[config.mk]
export PLATFORM = ihp-sg13g2
export DESIGN_NAME = multicycle_controller
export DESIGN_NICKNAME = d
export VERILOG_FILES = /design/src/rtl/multicycle_controller.sv
export SDC_FILE = /design/constraint.sdc
export NUM_CORES = 1
export LEC_CHECK = 0
export ABC_AREA = 0
export BUFFER_PORTS_ARGS = -buffer_cell sg13g2_buf_2
export CAP_MARGIN = 20
export CELL_PAD_IN_SITES_DETAIL_PLACEMENT = 0
export CELL_PAD_IN_SITES_GLOBAL_PLACEMENT = 1
export CORE_AREA = 18 18 81 84
export CTS_CLUSTER_DIAMETER = 40
export DETAILED_ROUTE_END_ITERATION = 6
export DIE_AREA = 0 0 99 102
export MAX_ROUTING_LAYER = Metal4
export PLACE_DENSITY = 0.71
export SLEW_MARGIN = 5
export SYNTH_ARGS = -nofsm -noshare
export SYNTH_HDL_FRONTEND = slang
export SYNTH_SLANG_ARGS = --single-unit
export TNS_END_PERCENT = 50
[constraint.sdc]
create_clock -name clk -period 1 [get_ports clk]
set_clock_uncertainty 0.1 [all_clocks]
set_input_delay 0.05 -clock clk [delete_from_list [all_inputs] [get_ports clk]]
set_output_delay 0.05 -clock clk [all_outputs]
set_load 0.02 [all_outputs]
[src/rtl/multicycle_controller.sv]
// Multicycle RISC-V style main controller.
//
// Sequences each instruction through FETCH/DECODE and an opcode-specific path,
// producing datapath enables and mux selects for a shared-ALU multicycle datapath.
//
// Ports:
//   clk        - clock, all state updates on rising edge
//   reset      - synchronous active-high reset, forces FETCH
//   op         - 7-bit opcode from the instruction register
//   zero       - ALU zero flag, qualifies branch PC load
//   mem_ready  - memory completes the current access this cycle
//   PCWrite, IRWrite, RegWrite, MemWrite, AdrSrc, Branch - enables / 1-bit select
//   ResultSrc, ALUSrcA, ALUSrcB, ALUOp, ImmSrc           - 2-bit datapath selects
//   instr_done - last cycle of the current instruction
//   illegal_op - pulse in DECODE for an unsupported opcode
//   state      - current state encoding (debug)
module multicycle_controller (
    input  logic       clk,
    input  logic       reset,
    input  logic [6:0] op,
    input  logic       zero,
    input  logic       mem_ready,
    output logic       PCWrite,
    output logic       IRWrite,
    output logic       RegWrite,
    output logic       MemWrite,
    output logic       AdrSrc,
    output logic       Branch,
    output logic [1:0] ResultSrc,
    output logic [1:0] ALUSrcA,
    output logic [1:0] ALUSrcB,
    output logic [1:0] ALUOp,
    output logic [1:0] ImmSrc,
    output logic       instr_done,
    output logic       illegal_op,
    output logic [3:0] state
);

    typedef enum logic [3:0] {
        StFetch    = 4'd0,
        StDecode   = 4'd1,
        StMemAdr   = 4'd2,
        StMemRead  = 4'd3,
        StMemWb    = 4'd4,
        StMemWrite = 4'd5,
        StExecuteR = 4'd6,
        StExecuteI = 4'd7,
        StAluWb    = 4'd8,
        StJal      = 4'd9,
        StBeq      = 4'd10
    } state_e;

    localparam logic [6:0] OpLoad  = 7'b0000011;
    localparam logic [6:0] OpStore = 7'b0100011;
    localparam logic [6:0] OpRtype = 7'b0110011;
    localparam logic [6:0] OpItype = 7'b0010011;
    localparam logic [6:0] OpJal   = 7'b1101111;
    localparam logic [6:0] OpBeq   = 7'b1100011;

    state_e state_q, state_d;
    logic   pc_update;

    always_ff @(posedge clk) begin
        if (reset) begin
            state_q <= StFetch;
        end else begin
            state_q <= state_d;
        end
    end

    assign state = state_q;

    // Immediate format depends only on the opcode, independent of state.
    always_comb begin
        ImmSrc = 2'b00;
        case (op)
            OpLoad, OpItype: ImmSrc = 2'b00;
            OpStore:         ImmSrc = 2'b01;
            OpBeq:           ImmSrc = 2'b10;
            OpJal:           ImmSrc = 2'b11;
            default:         ImmSrc = 2'b00;
        endcase
    end

    always_comb begin
        state_d    = StFetch;
        pc_update  = 1'b0;
        IRWrite    = 1'b0;
        RegWrite   = 1'b0;
        MemWrite   = 1'b0;
        AdrSrc     = 1'b0;
        Branch     = 1'b0;
        ResultSrc  = 2'b00;
        ALUSrcA    = 2'b00;
        ALUSrcB    = 2'b00;
        ALUOp      = 2'b00;
        instr_done = 1'b0;
        illegal_op = 1'b0;

        case (state_q)
            StFetch: begin
                AdrSrc    = 1'b0;
                ALUSrcA   = 2'b00;
                ALUSrcB   = 2'b10;
                ALUOp     = 2'b00;
                ResultSrc = 2'b10;
                IRWrite   = mem_ready;
                pc_update = mem_ready;
                state_d   = mem_ready ? StDecode : StFetch;
            end
            StDecode: begin
                ALUSrcA = 2'b01;
                ALUSrcB = 2'b01;
                ALUOp   = 2'b00;
                case (op)
                    OpLoad, OpStore: state_d = StMemAdr;
                    OpRtype:         state_d = StExecuteR;
                    OpItype:         state_d = StExecuteI;
                    OpJal:           state_d = StJal;
                    OpBeq:           state_d = StBeq;
                    default: begin
                        state_d    = StFetch;
                        illegal_op = 1'b1;
                        instr_done = 1'b1;
                    end
                endcase
            end
            StMemAdr: begin
                ALUSrcA = 2'b10;
                ALUSrcB = 2'b01;
                ALUOp   = 2'b00;
                state_d = (op == OpLoad) ? StMemRead : StMemWrite;
            end
            StMemRead: begin
                ResultSrc = 2'b00;
                AdrSrc    = 1'b1;
                state_d   = mem_ready ? StMemWb : StMemRead;
            end
            StMemWb: begin
                ResultSrc  = 2'b01;
                RegWrite   = 1'b1;
                instr_done = 1'b1;
                state_d    = StFetch;
            end
            StMemWrite: begin
                // Write strobe held for the whole access, including the completing cycle.
                ResultSrc  = 2'b00;
                AdrSrc     = 1'b1;
                MemWrite   = 1'b1;
                instr_done = mem_ready;
                state_d    = mem_ready ? StFetch : StMemWrite;
            end
            StExecuteR: begin
                ALUSrcA = 2'b10;
                ALUSrcB = 2'b00;
                ALUOp   = 2'b10;
                state_d = StAluWb;
            end
            StExecuteI: begin
                ALUSrcA = 2'b10;
                ALUSrcB = 2'b01;
                ALUOp   = 2'b10;
                state_d = StAluWb;
            end
            StAluWb: begin
                ResultSrc  = 2'b00;
                RegWrite   = 1'b1;
                instr_done = 1'b1;
                state_d    = StFetch;
            end
            StJal: begin
                // ALU computes PC+4 for the link while ALUOut (target) loads the PC.
                ALUSrcA   = 2'b01;
                ALUSrcB   = 2'b10;
                ALUOp     = 2'b00;
                ResultSrc = 2'b00;
                pc_update = 1'b1;
                state_d   = StAluWb;
            end
            StBeq: begin
                ALUSrcA    = 2'b10;
                ALUSrcB    = 2'b00;
                ALUOp      = 2'b01;
                ResultSrc  = 2'b00;
                Branch     = 1'b1;
                instr_done = 1'b1;
                state_d    = StFetch;
            end
            default: begin
                // Unreachable encodings recover to FETCH with everything deasserted.
                state_d = StFetch;
            end
        endcase

        // Reset wins over mem_ready: FETCH selects, but no writes or status pulses.
        if (reset) begin
            state_d    = StFetch;
            pc_update  = 1'b0;
            IRWrite    = 1'b0;
            RegWrite   = 1'b0;
            MemWrite   = 1'b0;
            Branch     = 1'b0;
            instr_done = 1'b0;
            illegal_op = 1'b0;
            AdrSrc     = 1'b0;
            ALUSrcA    = 2'b00;
            ALUSrcB    = 2'b10;
            ALUOp      = 2'b00;
            ResultSrc  = 2'b10;
        end
    end

    assign PCWrite = pc_update | (Branch & zero);

endmodule
==> key figures, run 1 <==
CTS
  – CTS clock-pin slew for the worst setup and hold paths: 0.03 ns
  – Max Root-Sink Buffers: 2
  – Clock Latency Late Sink: 0.14 ns
  – CTS Buf Count: 3
  – Root Buffer: buf_2
  – CTS H-Tree Depth: 1
  – CTS tree: built
  – Clock Sink Count: 4

GRT
  – Vias in the first global route: 910
  – Antenna violations before repair: 0
  – Largest net degree at the start of global routing: 9
  – Metal3 Usage GRT: 0.0647
  – Top Usage Layer GRT: Metal2
  – First-pass GRT wire length: 5.54 mm
  – Metal2 Usage GRT: 0.137
  – Routing usage on Metal4: 0
  – Total gr overflow: 0
  – Total GRT Usage: 0.0671

Critical path
  – Crit. End Element: output pin
  – FF-to-FF path depth: 6
  – Max FO, Critical Path: 5
  – Crit path to: PCWrite
  – Worst path cell trace: buf_8 > buf_8 > nand2b_1 > o21ai_1 > a22oi_1 > inv_2 > buf_8
  – Top cell by count, worst path: buf_8
  – R2R Setup Slk: -0.01 ns
  – Reg2reg start: state[0]
  – RR Endpoint: state[2]
  – CP Class: reg2out
  – WP data required: 0.85 ns
  – Critical Path Start Type: flop
  – Slowest Stage Delay on Critical Path: 0.20 ns
  – Worst Path Arrival: 0.96 ns
  – Critical path origin: state[0]
  – Slowest-stage cell, CP: dfrbpq_2

Status
  – Failing checks: setup timing
  – Status: finished, violations left

Routing
  – Average wire per standard cell: 22.2 um
  – ANT nets after route: 0
  – Drt pass-1 iters: 4
  – Final WL: 3.62 mm
  – Drt drc: 0
  – DRT iter0 DRCs: 71
  – Vias/cell: 5.34
  – Via count: 870

Yosys
  – Area share of the largest cell type after synthesis: 0.160
  – Synth cell count leaders: a21oi_1, nor2_1, nor3_1
  – Synth Instances: 103
  – Mean Syn Cell Area: 11.9 um^2
  – Mapped cell area: 1220 um^2
  – Synth warnings: 1
  – Top FF cell, synth: dfrbpq_1
  – Area contributors post-synth: dfrbpq_1, a21oi_1, nor3_1
  – #FFs+latches synth: 4
  – Yosys cell types: 33
  – Sequential area share after synthesis: 0.160
  – Area leader, netlist: dfrbpq_1

Timing
  – Final setup margin: -0.109 ns
  – Max-fanout violation count: 0
  – Worst slew pin tran: 0.134 ns
  – RSZ-0062 raised after global routing: true
  – Fin crit share: 1.11
  – Final count of hold timing violations: 0
  – Slew margin rel.: 0.947
  – Final setup vio count: 6
  – Hold Slack: 0.0610 ns
  – Fmax: 0.902 GHz
  – Tmin final: 1.11 ns
  – Max Transition Viols Final: 0

Hold path
  – Hold path cells: 4
  – Tightest Hold Check Type: in2reg

Floorplan
  – Taps Inserted: 0
  – DIE HEIGHT: 102 um
  – Row cnt: 17
  – Core Footprint: 4010 um^2
  – DIE WIDTH: 99 um
  – Full die area: 10100 um^2
  – Initial Util: 0.305
  – I/O pin cnt: 33

Cells and area
  – FF+latch area: 203 um^2
  – Nets: 175
  – # diodes: 0
  – Area of the multi-input gates: 953 um^2
  – Max reg flops: 4
  – Layout area overhead: 57.2%
  – Final std cells w/o fill: 163
  – Share of post-route cells with drive strength above 1: 0.528
  – Cell area after layout: 1930 um^2
  – # fillers: 262

Placed design
  – Gpl congestion: 0.668
  – Post-placement cell count: 145
  – # port buffers: 32
  – Final HPWL DP: 2.64 mm
  – Post-Place Worst Slack: 0.0448 ns
  – Post-DP Area: 1550 um^2

Power and ir drop
  – Net Sw Frac: 0.253
  – PnR Total Power: 494 uW
  – Int Pwr: 369 uW
  – Leak pwr: 0.142 uW
  – Switching Power: 125 uW
  – Logic pwr share: 0.314
  – Part of the power in registers: 0.451
  – Pwr/cell area: 257 nW/um^2
  – Clock share of power: 0.236
  – Worst IR drop on VDD: 0.00215 V

Run
  – Max cap viols: 0
## worst max-delay path: cells and delay by family (launching register included)
kind / cells / cell delay, ns
buffers and inverters: 4 / 0.27
and+or+nand+nor: 1 / 0.10
AOI/OAI and AO/OA: 2 / 0.24
DFF: 1 / 0.20
## timing repair
| item | in CTS | in global routing |
|---|---|---|
| setup buffers | 12 | 5 |
| cloned | 0 | 0 |
| setup endpoints to repair | 14 | 18 |
| pin swaps | 5 | 16 |
| hold buffers | 0 | 0 |
| hold endpoints to repair | 0 | 0 |
| resized for setup | 12 | 33 |
## cell families (layout without fill, tap and decap cells)
logic type             Yosys count  after routing  share of synthesized area
AO/OA/AOI/OAI                   21             21                      0.170
XOR/XNOR                         3              3                     0.0356
buffers and inverters           15             72                      0.136
flip-flops                       4              4                      0.160
multiplexers                     1              1                     0.0148
other                            1              4                    0.00593
AND/OR/NAND/NOR                 58             58                      0.477
## stage by stage
step / util / setup TNS (ns)
after floorplan: - / 0
after global placement: 0.386 / 0
final: 0.480 / -0.155
after CTS: 0.429 / -0.286
after global routing: 0.480 / -0.860
after detailed placement: 0.386 / 0
## routing by layer
metal | vias to the layer above | wire (um) | part of all wire
Metal5 | - | 0 | 0
Metal4 | 0 | 147 | 0.041
Metal3 | 17 | 1330 | 0.37
Metal2 | 379 | 2140 | 0.59
Metal1 | 474 | - | -
## area by class of cell
type,instances,share of cell area
multi-input combinational,83,0.495
clock buffer,4,0.0179
sequential,4,0.106
inverter,6,0.0226
tie,4,0.0151
timing repair buffer,62,0.344
## cell usage in the layout (no fill, tap or decap), drive strengths merged
cell | synthesis | routed
a21oi | 9 | 9
a221oi | 2 | 2
a22oi | 4 | 4
and2 | 3 | 3
and3 | 1 | 1
and4 | 1 | 1
buf | 9 | 66
dfrbpq | 4 | 4
inv | 6 | 6
mux2 | 1 | 1
nand2 | 6 | 6
nand2b | 9 | 9
nand3 | 3 | 3
nand3b | 2 | 2
nor2 | 10 | 10
nor2b | 1 | 1
nor3 | 12 | 12
nor4 | 3 | 3
o21ai | 6 | 6
or2 | 6 | 6
or3 | 1 | 1
tiehi | 1 | 4
xnor2 | 1 | 1
xor2 | 2 | 2
## power groups by stage
stage                     clock network [uW]  registers [uW]  logic (uW)
after floorplan                            0             226        74.1
after global placement                     0             225         120
after detailed placement                   0             225         122
after CTS                                116             223         134
after global routing                     131             223         168
final                                    116             223         155
## worst min path at each step
stage           from  endpoint
2_1_floorplan  reset    Branch
3_3_place_gp   op[4]  state[1]
3_5_place_dp   op[4]  state[1]
4_1_cts        op[4]  state[1]
5_1_grt        op[4]  state[1]
6_report       op[4]  state[1]
Power figures use the tool's default switching activity.
==> inputs of run 2 (changes only) <==
Clock period 1 ns to 1.1 ns, I/O delays scaled along.
==> run 2 against run 1 <==
The flow now finishes without violations. Worst hold slack worse by 0.050 ns. Highest routed layer unchanged. Count of clock-buffer cells in the layout shrank 1. First-iteration DRC count grew 11%. Flip-flop and latch count unchanged. Combinational power down 26%.
==> key figures, run 2 (synthesis results as in run 1) <==
Timing
  – Fmax: 0.942 GHz
  – Slew margin rel.: 0.939
  – Final count of hold timing violations: 0
  – Max-fanout violation count: 0
  – Final setup vio count: 0
  – Fin crit share: 0.965
  – Max Transition Viols Final: 0
  – Setup TNS: 0 ns
  – Worst slew pin tran: 0.154 ns
  – Tmin final: 1.06 ns

CTS
  – Post-CTS Hold Fix Bufs: 0
  – Clock Latency Late Sink: 0.14 ns
  – CTS tree: built
  – CTS clock-pin slew for the worst setup and hold paths: 0.03 ns
  – Root Buffer: buf_2
  – CTS H-Tree Depth: 1
  – Max Root-Sink Buffers: 2
  – CTS Buf Count: 3
  – Clock Sink Count: 4

Routing
  – Drt pass-1 iters: 4
  – Average wire per standard cell: 21.7 um
  – Drt drc: 0
  – WL Metal2: 1.98 mm
  – Vias/cell: 5.36
  – Final WL: 3.29 mm
  – Metal3 wire len: 1.29 mm
  – Via count: 815
  – Metal4 wire length: 31 um
  – DRT iter0 DRCs: 79
  – ANT nets after route: 0

GRT
  – Vias in the first global route: 819
  – Antenna violations before repair: 0
  – First-pass GRT wire length: 5.11 mm
  – Largest net degree at the start of global routing: 9
  – Total GRT Usage: 0.0626
  – Total gr overflow: 0

Critical path
  – Reg2reg start: state[3]
  – Crit. End Element: output pin
  – Critical path origin: state[0]
  – Worst Path Arrival: 0.91 ns
  – Max FO, Critical Path: 5
  – Critical Path Start Type: flop
  – WP data required: 0.94 ns
  – CP Class: reg2out

Cells and area
  – # diodes: 0
  – Nets: 165
  – Share of post-route cells with drive strength above 1: 0.388
  – Max reg flops: 4
  – FF+latch area: 203 um^2
  – Layout area overhead: 34.4%
  – Commonest non-fill, non-tap cell in the layout: buf_2
  – Area of the multi-input gates: 865 um^2
  – Most frequent cells in the layout: buf_2, buf_1, nor2_1, nor3_1, a21oi_1
  – # fillers: 286
  – Util after Layout: 0.410
  – Final std cells w/o fill: 152

Run
  – Max cap viols: 0

Hold path
  – Hold path start: reset
  – Tightest Hold Check Type: in2reg

Floorplan
  – I/O pin cnt: 33
  – DIE HEIGHT: 102 um
  – Row cnt: 17
  – DIE WIDTH: 99 um
  – Taps Inserted: 0
  – Full die area: 10100 um^2
  – Initial Util: 0.305
  – Core Footprint: 4010 um^2

Power and ir drop
  – Pwr/cell area: 247 nW/um^2
  – Worst IR drop on VDD: 0.00185 V
  – PnR Total Power: 406 uW
  – Leak pwr: 0.151 uW

Placed design
  – Gpl congestion: 0.610
  – Post-placement cell count: 139
  – Final HPWL DP: 2.63 mm
  – # port buffers: 32

Status
  – Status: complete, no violations
==> run 2: cell types whose count changed in the layout (fill, tap and decap cells not counted), sizes merged <==
cell  previous run  this run
buf             66        55
==> run 2: repair_timing <==
item / 4_1_cts / 5_1_grt
gates resized for setup: 4 / 10
pin swaps: 0 / 3
setup buffers: 1 / 9
endpoints found under the setup margin: 5 / 13
==> run 2: area by class of cell <==
class / instances / area share
flip-flops and latches: 4 / 0.123
tie cells: 4 / 0.0176
inverters: 6 / 0.0243
repair buffers: 52 / 0.292
clock buffers: 3 / 0.0165
multi-input cells: 83 / 0.526
==> run 2: critical path, cell delays in order, from the launching register on <==
cell and delay (ns):
dfrbpq_2 0.20, nand2b_2 0.13, nor4_2 0.19, a22oi_1 0.12, inv_1 0.04, buf_2 0.10
==> run 2: final timing paths <==
kind / endpoint / slack (ns) / cells after the start
max reg2reg: state[1] / 0.15 / 5
min reg2reg: state[3] / 0.30 / 2
max: PCWrite / 0.04 / 5
min: state[3] / 0.01 / 2
==> run 2: power by group <==
part | total, uW | switching, uW | internal (uW)
sequential | 204 | 2.36 | 201
clock | 88.3 | 35.1 | 53.1
combinational | 114 | 60.2 | 53.8
==> run 2: metal layers <==
layer,up-vias,GRT usage,share of wire
Metal1,450,-,-
Metal5,-,-,0
Metal4,0,0,0.0094
Metal2,359,0.129,0.60
Metal3,6,0.0598,0.39
==> run 2: per-stage QoR <==
| step | instance area, um^2 | worst slack (ns) | hold slack [ns] |
|---|---|---|---|
| final | 1650 | 0.0381 | 0.0115 |
| after global routing | 1650 | -0.0115 | 0.0209 |
| after CTS | 1550 | -0.00499 | 0.00791 |
| after detailed placement | 1500 | 0.0805 | 0.157 |
| after global placement | 1500 | 0.109 | 0.160 |
| after floorplan | 1250 | 0.0423 | 0.0563 |
==> inputs of run 3 (changes only) <==
Settings changed: CTS_BUF_LIST from default to sg13g2_buf_16, PLACE_DENSITY 0.71 to 0.73, SLEW_MARGIN 5 to 15.
==> run 3 against run 2 <==
Critical path depth decreased by 1. Sequential power about the same. Combinational power decreased by 4%. Cell count decreased by 1.3%. Largest cell class unchanged. Largest power group is now clock. Highest routed layer unchanged.
==> key figures, run 3 (synthesis results as in run 1) <==
Hold path
  – Tightest Hold Check Type: in2reg
  – Hold path cells: 2

CTS
  – Clock Sink Count: 4
  – Clock Latency Late Sink: 0.11 ns
  – CTS clock-pin slew for the worst setup and hold paths: 0.02 ns
  – CTS H-Tree Depth: 1
  – Max Root-Sink Buffers: 2
  – CTS tree: built
  – CTS Buf Count: 3
  – Root Buffer: buf_16

Timing
  – Max-fanout violation count: 0
  – Final count of hold timing violations: 0
  – Fin crit share: 0.922
  – Max Transition Viols Final: 0
  – Slew margin rel.: 0.945
  – Final setup margin: 0.0857 ns
  – Worst slew pin tran: 0.137 ns
  – Final setup vio count: 0
  – RSZ-0062 raised after global routing: false
  – Tmin final: 1.01 ns
  – Setup TNS: 0 ns
  – Fmax: 0.986 GHz

Power and ir drop
  – Leak pwr: 0.150 uW
  – Worst IR drop on VDD: 0.000747 V
  – Pwr/cell area: 455 nW/um^2

Critical path
  – Worst path cell trace: or2_2 > or3_1 > a21oi_1 > buf_2
  – Worst Path Arrival: 0.86 ns
  – Max FO, Critical Path: 8
  – FF-to-FF path depth: 5
  – Crit. End Element: output pin
  – Critical Path Start Type: flop
  – R2R Setup Slk: 0.12 ns
  – WP data required: 0.94 ns
  – Slowest-stage cell, CP: dfrbpq_2
  – Slowest Stage Delay on Critical Path: 0.23 ns
  – CP Class: reg2out

Floorplan
  – Full die area: 10100 um^2
  – Initial Util: 0.305
  – Row cnt: 17
  – DIE HEIGHT: 102 um
  – I/O pin cnt: 33
  – Core Footprint: 4010 um^2
  – Taps Inserted: 0
  – DIE WIDTH: 99 um

Status
  – Status: complete, no violations

GRT
  – Total gr overflow: 0
  – Antenna violations before repair: 0
  – Vias in the first global route: 829
  – Total GRT Usage: 0.0612
  – First-pass GRT wire length: 5.16 mm
  – Largest net degree at the start of global routing: 9

Cells and area
  – # diodes: 0
  – Commonest non-fill, non-tap cell in the layout: buf_2
  – Cell area after layout: 1720 um^2
  – Final std cells w/o fill: 150
  – Share of post-route cells with drive strength above 1: 0.387
  – Max reg flops: 4
  – Nets: 163
  – Layout area overhead: 40.7%
  – Most frequent cells in the layout: buf_2, buf_1, a21oi_1, nor2_1, nor3_1

Routing
  – ANT nets after route: 0
  – Via count: 812
  – Drt pass-1 iters: 4
  – Average wire per standard cell: 21.5 um
  – Final WL: 3.22 mm
  – DRT iter0 DRCs: 48
  – Vias/cell: 5.41
  – Drt drc: 0

Placed design
  – Gpl congestion: 0.602
  – # port buffers: 32
  – Post-placement cell count: 139
  – Post-Place Worst Slack: 0.0770 ns
  – Post-DP Area: 1500 um^2
  – Final HPWL DP: 2.56 mm

Run
  – Max cap viols: 0
run 3: changes by cell type in the layout (fill, tap and decap cells not counted), sizes merged:
cell | previous run | this run
buf | 55 | 53
run 3: path summary, 6_finish.rpt:
kind | from | to
min reg2reg | state[0] | state[0]
max | state[2] | instr_done
min | reset | state[3]
max reg2reg | state[2] | state[2]
run 3: timing repair:
action	CTS	global route
pin swaps	0	4
endpoints found under the setup margin	2	9
setup buffers	0	8
resized for setup	4	7
hold buffers	0	0
gates cloned	0	0
run 3: worst max-delay path: cells and delay by family, from the launching register on:
kind	cells	cell delay, ns
AO/OA/AOI/OAI	1	0.07
buffers and inverters	1	0.11
flip-flops	1	0.23
AND/OR/NAND/NOR	2	0.33
run 3: cell type report:
type | count | area, um^2
inverters | 6 | 36.3
repair buffers | 50 | 448
multi-input cells | 83 | 871
flip-flops and latches | 4 | 203
tie cells | 4 | 29.0
fillers | 270 | 2290
clock buffers | 3 | 136
run 3: metal layers:
layer	wire [um]	part of all wire	track usage	vias up
Metal5	0	0	-	-
Metal4	52	0.016	0	0
Metal3	1300	0.40	0.0639	17
Metal2	1870	0.58	0.119	348
Metal1	-	-	-	447
run 3: where the power goes:
part | internal, uW | switching (uW)
registers | 202 | 3.03
logic | 49.9 | 60.3
clock network | 395 | 73.9
run 3: through the flow:
| step | hold WS (ns) | utilization | total power, uW |
|---|---|---|---|
| final | 0.0222 | 0.430 | 784 |
| after global routing | 0.0381 | 0.430 | 811 |
| after CTS | 0.0136 | 0.409 | 779 |
| after detailed placement | 0.136 | 0.373 | 309 |
| after global placement | 0.137 | 0.373 | 308 |
| after floorplan | 0.0563 | - | 271 |
